### config.mk
export PLATFORM = asap7
export DESIGN_NAME = patch_ctrl
export DESIGN_NICKNAME = d
export VERILOG_FILES = /design/src/rtl/patch_ctrl_pkg.sv /design/src/rtl/patch_trigger.sv /design/src/rtl/patch_ctrl.sv
export SDC_FILE = /design/constraint.sdc
export NUM_CORES = 1
export LEC_CHECK = 0
export BUFFER_PORTS_ARGS = -buffer_cell BUFx2_ASAP7_75t_R
export CAP_MARGIN = 5
export CORE_MARGIN = 1.5
export CORE_UTILIZATION = 64
export CORNER = BC
export DETAILED_ROUTE_END_ITERATION = 7
export PLACE_DENSITY = 0.86
export SLEW_MARGIN = 20
export SYNTH_ARGS = -nofsm -noshare
export SYNTH_HDL_FRONTEND = slang
export SYNTH_HIERARCHICAL = 1
export SYNTH_MINIMUM_KEEP_SIZE = 0
export SYNTH_SLANG_ARGS = --single-unit
### constraint.sdc
# times in ps, capacitances in fF
create_clock -name clk -period 442 [get_ports clk]
set_input_delay 110.5 -clock clk [delete_from_list [all_inputs] [get_ports clk]]
set_output_delay 110.5 -clock clk [all_outputs]
set_load 5 [all_outputs]
### src/rtl/patch_ctrl_pkg.sv
// Shared types for the patch controller: FSM states, frame field offsets and
// the live configuration record (sized for the default port widths).
package patch_pkg;
  localparam int DEF_N_CTRL = 4;
  localparam int DEF_N_OBS  = 2;
  localparam int DEF_HOLD_W = 4;

  // Frame layout, bit 0 first on the wire
  localparam int OFF_EN   = 0;
  localparam int OFF_VAL  = OFF_EN   + DEF_N_CTRL;
  localparam int OFF_MASK = OFF_VAL  + DEF_N_CTRL;
  localparam int OFF_TVAL = OFF_MASK + DEF_N_OBS;
  localparam int OFF_HOLD = OFF_TVAL + DEF_N_OBS;
  localparam int FRAME_W  = OFF_HOLD + DEF_HOLD_W;

  typedef enum logic [1:0] {IDLE, LOAD, ARMED, ACTIVE} state_t;

  typedef struct packed {
    logic [DEF_HOLD_W-1:0] hold;
    logic [DEF_N_OBS-1:0]  trig_val;
    logic [DEF_N_OBS-1:0]  trig_mask;
    logic [DEF_N_CTRL-1:0] ovr_val;
    logic [DEF_N_CTRL-1:0] ovr_en;
  } cfg_t;
endpackage

### src/rtl/patch_trigger.sv
// Trigger qualifier: masked compare of the observed bus and a saturating
// run-length counter; hit fires on the (hold+1)th consecutive match.
module patch_trigger #(
  parameter int N_OBS  = 2,
  parameter int HOLD_W = 4
) (
  input  logic              clk,
  input  logic              rst_n,
  input  logic [N_OBS-1:0]  mask,
  input  logic [N_OBS-1:0]  val,
  input  logic [HOLD_W-1:0] hold,
  input  logic [N_OBS-1:0]  observe,
  input  logic              enable,
  input  logic              clear,
  output logic              match,
  output logic              hit
);
  logic [HOLD_W-1:0] cnt;

  assign match = ((observe ^ val) & mask) == '0;
  assign hit   = enable && match && (cnt == hold);

  always_ff @(posedge clk or negedge rst_n) begin
    if (!rst_n)                         cnt <= '0;
    else if (clear || !enable || !match) cnt <= '0;
    else if (cnt != '1)                  cnt <= cnt + 1'b1;
  end
endmodule

### src/rtl/patch_ctrl.sv
// Patch-port controller: serial config load, trigger arming and per-bit
// override mux. Build with PATCH_CTRL_TRANSIENT_EN to drop the patch on trigger loss.
module patch_ctrl
  import patch_pkg::*;
#(
  parameter int N_CTRL = DEF_N_CTRL,
  parameter int N_OBS  = DEF_N_OBS,
  parameter int HOLD_W = DEF_HOLD_W
) (
  input  logic              clk,
  input  logic              rst_n,
  input  logic              cfg_valid,
  input  logic              cfg_data,
  input  logic              cfg_last,
  output logic              cfg_ready,
  input  logic              disarm,
  input  logic [N_CTRL-1:0] control_port_in,
  output logic [N_CTRL-1:0] control_port_out,
  input  logic [N_OBS-1:0]  observe_port,
  output logic              patch_active,
  output logic              cfg_error
);
  localparam int CFG_W = 2*N_CTRL + 2*N_OBS + HOLD_W;
  localparam int CNT_W = $clog2(CFG_W + 2);
`ifdef PATCH_CTRL_TRANSIENT_EN
  localparam bit TRANSIENT = 1'b1;
`else
  localparam bit TRANSIENT = 1'b0;
`endif

  if (CFG_W != $bits(cfg_t)) begin : g_width_check
    $error("patch_ctrl: parameters disagree with patch_pkg frame layout");
  end

  state_t            state, nxt;
  logic [CFG_W-1:0]  shadow, shadow_nxt;
  logic [CNT_W-1:0]  cnt, cnt_nxt;
  cfg_t              live;
  logic              accept, commit, frame_err, match, hit;
  logic [N_CTRL-1:0] sel;

  assign cfg_ready  = (state != ACTIVE);
  assign accept     = cfg_valid && cfg_ready;
  assign shadow_nxt = {cfg_data, shadow[CFG_W-1:1]};
  // A bit accepted outside LOAD starts a new frame; count saturates so overlong frames stay wrong
  assign cnt_nxt    = (state != LOAD) ? CNT_W'(1) : ((&cnt) ? cnt : cnt + 1'b1);

  patch_trigger #(.N_OBS(N_OBS), .HOLD_W(HOLD_W)) u_trig (
    .clk     (clk),
    .rst_n   (rst_n),
    .mask    (live.trig_mask),
    .val     (live.trig_val),
    .hold    (live.hold),
    .observe (observe_port),
    .enable  (state == ARMED),
    .clear   (disarm),
    .match   (match),
    .hit     (hit)
  );

  always_comb begin
    nxt       = state;
    commit    = 1'b0;
    frame_err = 1'b0;
    if (disarm && state != IDLE) begin
      nxt = IDLE;
    end else if (accept) begin
      if (!cfg_last)                      nxt = LOAD;
      else if (cnt_nxt == CNT_W'(CFG_W)) begin
        nxt    = ARMED;
        commit = 1'b1;
      end else begin
        nxt       = IDLE;
        frame_err = 1'b1;
      end
    end else if (state == ARMED && hit) begin
      nxt = ACTIVE;
    end else if (TRANSIENT && state == ACTIVE && !match) begin
      nxt = ARMED;
    end
  end

  always_ff @(posedge clk or negedge rst_n) begin
    if (!rst_n) begin
      state        <= IDLE;
      shadow       <= '0;
      cnt          <= '0;
      live         <= '0;
      cfg_error    <= 1'b0;
      patch_active <= 1'b0;
    end else begin
      state        <= nxt;
      patch_active <= (nxt == ACTIVE);
      if (accept) begin
        shadow <= shadow_nxt;
        cnt    <= cnt_nxt;
      end
      if (commit) begin
        live.ovr_en    <= shadow_nxt[OFF_EN   +: N_CTRL];
        live.ovr_val   <= shadow_nxt[OFF_VAL  +: N_CTRL];
        live.trig_mask <= shadow_nxt[OFF_MASK +: N_OBS];
        live.trig_val  <= shadow_nxt[OFF_TVAL +: N_OBS];
        live.hold      <= shadow_nxt[OFF_HOLD +: HOLD_W];
        cfg_error      <= 1'b0;
      end
      if (frame_err) cfg_error <= 1'b1;
    end
  end

  // Override mux is purely combinational so control_port_in has zero latency
  assign sel              = live.ovr_en & {N_CTRL{patch_active}};
  assign control_port_out = (control_port_in & ~sel) | (live.ovr_val & sel);
endmodule

==> results of run 1 <==
-- cells by family after synthesis --
| kind of cell | share of synthesized area |
|---|---|
| AO/OA/AOI/OAI | 0.193 |
| adder cells (fa/ha/maj) | 0.00393 |
| AND/OR/NAND/NOR | 0.211 |
| flip-flops | 0.500 |
| XOR/XNOR | 0.0354 |
| other | 0.00262 |
| buffers and inverters | 0.0541 |
-- state kept, by name (all words and copies together) (netlist names) --
signal and count:
live 16, shadow 15, cnt 5, u_trig/cnt 4
state 2, cfg_error 1, patch_active 1
-- critical path: stages, from the launching register on --
cell and delay, ps:
DFFASRHQNx1 65, OR2x2 40, BUFx2 29
-- how the worst min path moves through the flow --
stage,to,startpoint,depth (start not counted),slack (ps)
floorplan,shadow[1]$_DFFE_PN0P_,shadow[1]$_DFFE_PN0P_,1,38
global placement,live[1]$_DFFE_PN0P_,live[1]$_DFFE_PN0P_,1,40
detailed placement,shadow[1]$_DFFE_PN0P_,shadow[1]$_DFFE_PN0P_,1,40
CTS,shadow[1]$_DFFE_PN0P_,shadow[1]$_DFFE_PN0P_,1,40
global route,shadow[1]$_DFFE_PN0P_,shadow[1]$_DFFE_PN0P_,1,41
finish,shadow[1]$_DFFE_PN0P_,shadow[1]$_DFFE_PN0P_,1,40
-- area by class of cell --
cell class | instances | area, µm²
sequential | 44 | 16.7
multi-input combinational | 141 | 14.8
fill | 263 | 12.6
tie | 44 | 1.92
tap | 52 | 1.52
timing repair buffer | 18 | 1.31
inverter | 20 | 0.904
clock buffer | 7 | 0.671
-- metal layers --
metal	share of wire	global-route usage	up-vias
M3	0.49	0.119	104
M1	-	-	786
M2	0.38	0.147	1155
M5	0.044	0.0248	0
M4	0.084	0.0211	19
M7	0	0	-
M6	0	0	0
-- through the flow --
step	setup WS, ps	instance area [µm²]
CTS	155	37.8
floorplan	200	35.2
finish	156	37.8
global route	148	37.8
detailed placement	167	37.1
global placement	168	37.1
-- Yosys cell counts (all sizes together) --
master	count	area, µm²
NOR2	7	0.612
AND4	3	0.335
AND5	1	0.292
DFFASRHQN	44	16.7
OA211	3	0.350
BUF	10	0.904
NOR3	1	0.160
AO211	1	0.233
XOR2	6	1.01
OR2	5	0.437
AO22	1	0.131
OA21	16	1.63
AOI21	25	2.92
NAND2	17	1.49
OAI21	2	0.233
XNOR2	1	0.175
AOI22	2	0.292
AO21	6	0.525
OR4	3	0.306
INV	20	0.904
AND3	21	1.84
MAJ	1	0.131
AND2	14	1.22
OR3	4	0.350
OA22	1	0.146
TIEHI	2	0.0875
-- power breakdown --
part	switching (mW)	leakage [nW]	internal (mW)
sequential	0.0290	5.28	0.181
clock	0.0452	0.489	0.0335
combinational	0.0585	12.6	0.0575
==> flow_summary.ini, run 1 <==
[status]
outcome = finished clean

[routing]
dr.pass1.iters = 3
wl_m3_um = 245
vias = 2064
wl_m2_um = 188
first_iter_violations = 40
via_per_inst = 6.33
ant_nets = 0
wl_m4_um = 42
drc = 0
routed_wl_um = 498
wl_per_cell_um = 1.53

[synth]
yosysWarnings = 33
synth.avg_cell_area_um2 = 0.154
mappedNetlistArea_um2 = 33.4
ys_types = 31
netlist_instances = 217
synth-seq-cells = 44
yosysSeqAreaShare = 0.500

[worst_setup_path]
required_ps = 332
cp-startpoint = state[1]$_DFF_PN0_
r2r_cells = 5
critPathArrivalTime_ps = 176
end_kind = primary output
critPathMaxFanout = 18
endpoint = cfg_ready
r2r_end = live[1]$_DFFE_PN0P_
worstSetupPathType = register to primary output
setup.worst_path.start_class = register
r2r_setup_slack_ps = 211
reg2reg_from = state[0]$_DFF_PN0_

[power_and_ir_drop]
power.density_nw_per_um2 = 10700
total_power_mw = 0.405
vdd_ir_drop_max_mv = 2.15
leakage_nw = 18.4

[timing]
fin_setup_tns_ps = 0
relSlewSlack = 0.560
slew_viol_final = 0
hold_ws_ps = 39.9
rsz0062_at_grt = false
finClkSkew_ps = 3.22
period_minus_slack_ps = 286
fmax_mhz = 3490
final_hold_viol_count = 0
finalCritPeriodShare = 0.648
worstMarginPinSlew_ps = 141
setup_viol = 0

[placement]
hpwlAfterDp_um = 382
routabilityCongestion = 0.564
portBuffers = 18
dp.cells = 319

[clock_network]
numClockSinks = 44
clockBufferDepth = 2
cts_max_level = 2
clk_pin_slew_worst_paths_ps = 26
post_cts_resized = 0
postCtsSetupBuffers = 0
hold_buffers = 0
clock_latency_ps = 39
cts_buffers = 5
root_buffer = BUFx2
cts_tree = built

[min_path]
min_path_type = register to register

[grt]
overflow = 0
grt_pass1_wl_um = 844
grt_pass1_vias = 1885
globalRouteTotalUtil = 0.0636
grt_max_degree = 45

[cells_and_area]
layout_common_cells = DFFASRHQNx1 (44), TIEHIx1 (44), AOI21x1 (25)
final_cells = 326
fin_nets = 286
drive_above_1_share = 0.270
n_antenna_cell = 0
post-route-util = 0.750
syn_to_final_growth_pct = 13.3

[floorplanning]
die_w_um = 10.2
die_y_um = 10.2
rows = 26
io_pins = 19
start_util = 0.662
die_area_um2 = 104
fp.coreArea_um2 = 50.4

[run]
cap_violations = 0
Note: power is estimated with default switching activity, not from simulation.
==> run 2: changes to the inputs <==
- ABC_AREA: default -> 1
- CORE_UTILIZATION: 64 -> 61
- PLACE_DENSITY: 0.86 -> 0.82
- clock period: 442 -> 280 ps (I/O delays scaled with it)
==> run 2 against run 1 <==
  * Clock-buffer cell count did not move
  * Synthesized cell count is 31% higher
  * Via count is 14% higher
  * First-iteration DRC count up 15%
  * Routed wire length increased by 15%
  * Combinational power grew to 3.0 times the previous value
  * Synthesized area up 20%
  * Cell count increased by 22%
==> flow_summary.ini, run 2 <==
[clock_network]
postCtsSetupBuffers = 0
clk_pin_slew_worst_paths_ps = 28
post_cts_resized = 0
root_buffer = BUFx2
cts_buffers = 5
numClockSinks = 44
cts_max_level = 2
hold_buffers = 0
clock_latency_ps = 40
clockBufferDepth = 2
cts_tree = built

[timing]
worstMarginPinSlew_ps = 140
finClkSkew_ps = 3.98
finalCritPeriodShare = 0.862
fin_setup_tns_ps = 0
relSlewSlack = 0.561
slew_viol_final = 0
final_hold_viol_count = 0
period_minus_slack_ps = 241
hold_ws_ps = 42.2
setup_viol = 0
fmax_mhz = 4140
rsz0062_at_grt = false
fin_ws_ps = 38.7

[routing]
drc = 0
first_iter_violations = 46
ant_nets = 0
dr.pass1.iters = 2
vias = 2363
wl_m2_um = 221
via_per_inst = 5.94
wl_m4_um = 30
wl_per_cell_um = 1.44
wl_m3_um = 300
routed_wl_um = 573

[synth]
mappedNetlistArea_um2 = 40.2
yosysWarnings = 33
netlist_instances = 285
synth.avg_cell_area_um2 = 0.141

[floorplanning]
die_w_um = 11.1
rows = 29
die_area_um2 = 124
start_util = 0.633
fp.coreArea_um2 = 63.4
io_pins = 19
die_y_um = 11.1

[worst_setup_path]
required_ps = 210
endpoint = control_port_out[3]
worst_path_max_delay_cell = DFFASRHQNx1
cp-startpoint = patch_active$_DFF_PN0_
setup.worst_path.start_class = register
worstPathCellList = INVx1 > NAND2x1 > NOR2x1 > AO21x1 > BUFx2
reg2reg_from = state[0]$_DFF_PN0_
r2r_end = live[2]$_DFFE_PN0P_
worstSetupPathType = register to primary output
slowest_delay_ps = 45
path_buf_inv = 2
r2r_setup_slack_ps = 41
cpLargestDelayFamily = flip-flops
r2r_cells = 8
cp_num_cells = 5
critPathArrivalTime_ps = 171
critPathMaxFanout = 5
end_kind = primary output

[placement]
routabilityCongestion = 0.535
portBuffers = 18
hpwlAfterDp_um = 432
pre_cts_ws_ps = 47.4

[cells_and_area]
fin_nets = 352
syn_to_final_growth_pct = 10.3
n_antenna_cell = 0
top_register = live
layout_commonest_cell = INVx1
post-route-util = 0.699
layout_common_cells = INVx1 (50), NOR2x1 (45), DFFASRHQNx1 (44), TIEHIx1 (44), AO21x1 (24)
largest_reg_flops = 16
drive_above_1_share = 0.144
top_regs = live (16), shadow (15), cnt (5)

[run]
cap_violations = 0

[grt]
grt_pass1_vias = 2276
grt_pass1_wl_um = 998
globalRouteTotalUtil = 0.0615
grt_max_degree = 45
overflow = 0

[power_and_ir_drop]
leakage_nw = 18.8
vdd_ir_drop_max_mv = 3.57
power.density_nw_per_um2 = 18200

[status]
outcome = finished clean

[min_path]
min_path_type = register to register
run 2: power by group:
| part | switching [mW] | internal, mW | total [mW] |
|---|---|---|---|
| sequential | 0.0407 | 0.289 | 0.330 |
| combinational | 0.224 | 0.124 | 0.348 |
| clock | 0.0724 | 0.0564 | 0.129 |
run 2: layer usage:
metal / vias up / global-route usage / part of all wire
M4: 17 / 0.0153 / 0.052
M3: 99 / 0.129 / 0.52
M7: - / 0 / 0
M1: 935 / - / -
M2: 1312 / 0.133 / 0.39
M6: 0 / 0 / 0
M5: 0 / 0.0208 / 0.035
run 2: metrics by stage:
stage,power (mW),cells,cell area (µm²)
final,0.807,398,44.3
after floorplan,0.658,327,42.0
after global placement,0.682,391,43.6
after CTS,0.810,398,44.3
after global routing,0.837,398,44.3
after detailed placement,0.685,391,43.6
run 2: worst register-to-register path, stage delays in order (launching register included):
cell and delay [ps]:
DFFASRHQNx1 58, INVx1 23, NAND2x1 28, NOR2x1 16, OAI21x1 13, NOR2x2 12, NAND2x2 38, NOR3x1 26
NOR2x1 10
run 2: cell type report:
class,instances,area (µm²)
fill,335,19.1
tie,44,1.92
sequential,44,16.7
tap,58,1.69
multi-input combinational,176,19.7
clock buffer,7,0.714
inverter,50,2.19
timing repair buffer,19,1.40
run 2: how the worst min path moves through the flow:
stage               depth (start not counted)                     to  slack [ps]                   from
global route                                2     cnt[1]$_DFFE_PN0P_          41              cfg_valid
floorplan                                   1  cfg_error$_DFFE_PN0P_          38  cfg_error$_DFFE_PN0P_
CTS                                         1  cfg_error$_DFFE_PN0P_          41  cfg_error$_DFFE_PN0P_
global placement                            1  cfg_error$_DFFE_PN0P_          41  cfg_error$_DFFE_PN0P_
detailed placement                          1  cfg_error$_DFFE_PN0P_          41  cfg_error$_DFFE_PN0P_
finish                                      1  cfg_error$_DFFE_PN0P_          42  cfg_error$_DFFE_PN0P_
==> run 3: changes to the inputs <==
- REMOVE_ABC_BUFFERS: default -> 1
- clock period: 280 -> 260 ps (I/O delays scaled with it)
==> run 3 against run 2 <==
  * Hold slack worse by 6.0 ps
  * Via count increased by 0.25%
  * Cell count increased by 0.50%
  * Largest power group unchanged
==> flow_summary.ini, run 3 (synthesized netlist as in run 2, its figures left out) <==
[status]
outcome = finished clean

[clock_network]
postCtsSetupBuffers = 0
cts_tree = built
numClockSinks = 44
clk_pin_slew_worst_paths_ps = 31
clock_latency_ps = 41
root_buffer = BUFx2
clockBufferDepth = 2
cts_buffers = 5
hold_buffers = 0
post_cts_resized = 0
cts_max_level = 2

[cells_and_area]
top_register = live
fin_nets = 353
largest_reg_flops = 16
n_antenna_cell = 0
final_area_um2 = 44.6
syn_to_final_growth_pct = 11.1
drive_above_1_share = 0.149
layout_common_cells = INVx1 (50), NOR2x1 (45), DFFASRHQNx1 (44), TIEHIx1 (44), AO21x1 (24)
top_regs = live (16), shadow (15), cnt (5)
layout_commonest_cell = INVx1
num-fill-cells = 351
post-route-util = 0.704

[grt]
overflow = 0
grt_pass1_vias = 2232
grt_max_degree = 45
globalRouteTotalUtil = 0.0619
grt_pass1_wl_um = 1020

[routing]
via_per_inst = 5.92
wl_m4_um = 39
ant_nets = 0
drc = 0
wl_m3_um = 314
routed_wl_um = 599
wl_per_cell_um = 1.50
wl_m2_um = 223
dr.pass1.iters = 3
first_iter_violations = 19
vias = 2369

[timing]
setup_viol = 0
finClkSkew_ps = 3.62
period_minus_slack_ps = 240
rsz0062_at_grt = false
relSlewSlack = 0.557
finalCritPeriodShare = 0.924
fmax_mhz = 4160
final_hold_viol_count = 0
slew_viol_final = 0
worstMarginPinSlew_ps = 142

[power_and_ir_drop]
power.density_nw_per_um2 = 20300
power.internal_mw = 0.527
combinationalPowerShare = 0.417
p_clk_frac = 0.188
p_sw_frac = 0.417
power.switching_mw = 0.377
vdd_ir_drop_max_mv = 5.51
seq_power_share = 0.395
leakage_nw = 19.1

[worst_setup_path]
worstSetupPathType = register to register
setup.worst_path.start_class = register
critPathArrivalTime_ps = 268
critPathMaxFanout = 16
required_ps = 288
end_kind = register

[run]
cap_violations = 0

[placement]
routabilityCongestion = 0.516
portBuffers = 18
place_area_um2 = 43.7
hpwlAfterDp_um = 446

[min_path]
min_path_type = input pin to register

[floorplanning]
rows = 29
io_pins = 19
die_area_um2 = 124
die_w_um = 11.1
start_util = 0.633
fp.coreArea_um2 = 63.4
die_y_um = 11.1
==> run 3: cell count changes in the layout (fill, tap and decap cells not counted) <==
cell,before,now
BUFx8,2,0
BUFx12,0,2
INVx5,0,1
BUFx3,1,2
==> run 3: final timing paths <==
check                                            from                    end  slack, ps  depth (start not counted)
worst max-delay path               state[0]$_DFF_PN0_    live[8]$_DFFE_PN0P_         20                          8
worst min-delay path                        cfg_valid     cnt[1]$_DFFE_PN0P_         36                          2
worst max register to register     state[0]$_DFF_PN0_    live[8]$_DFFE_PN0P_         20                          8
worst min register to register  cfg_error$_DFFE_PN0P_  cfg_error$_DFFE_PN0P_         42                          1
max in group asynchronous                       rst_n   live[14]$_DFFE_PN0P_        184                          1
min in group asynchronous                       rst_n     cnt[1]$_DFFE_PN0P_         45                          1
==> run 3: power groups by stage <==
stage | combinational (mW) | sequential, mW | clock, mW
after floorplan | 0.337 | 0.359 | 0
after global placement | 0.373 | 0.362 | 0
after detailed placement | 0.377 | 0.365 | 0
after CTS | 0.379 | 0.358 | 0.171
after global routing | 0.396 | 0.361 | 0.178
final | 0.377 | 0.357 | 0.170
==> run 3: final cells by class <==
| cell class | count | area (µm²) | area share |
|---|---|---|---|
| Multi-Input combinational cell | 176 | 19.7 | 0.442 |
| Sequential cell | 44 | 16.7 | 0.374 |
| Inverter | 50 | 2.19 | 0.0490 |
| Tie cell | 44 | 1.92 | 0.0431 |
| Tap cell | 58 | 1.69 | 0.0379 |
| Timing Repair Buffer | 20 | 1.49 | 0.0333 |
| Clock buffer | 7 | 0.831 | 0.0186 |
| Clock inverter | 1 | 0.102 | 0.00229 |
==> run 3: critical path, stage by stage (launching register included) <==
cell         delay [ps]
DFFASRHQNx1          60
INVx1                24
NAND2x1              28
NOR2x1               15
OAI21x1              13
NOR2x2               12
NAND2x2              40
NOR3x1               21
NOR2x1               11
==> run 3: stage by stage <==
step	setup TNS, ps	total power [mW]	hold WS, ps	std cells	setup WS, ps
floorplan	-491	0.696	38.6	314	-26.5
CTS	0	0.907	35.5	400	21.1
global placement	0	0.735	40.9	392	29.2
detailed placement	0	0.742	40.7	392	27.0
global route	0	0.935	33.6	400	10.8
finish	0	0.904	36.2	400	19.8
==> run 3: per-layer routing <==
metal,GRT usage,vias to the layer above,share of wire
M1,-,938,-
M2,0.137,1297,0.37
M3,0.130,110,0.52
M4,0.0130,22,0.065
M5,0.0198,2,0.035
M6,0,0,0
M7,0,-,0
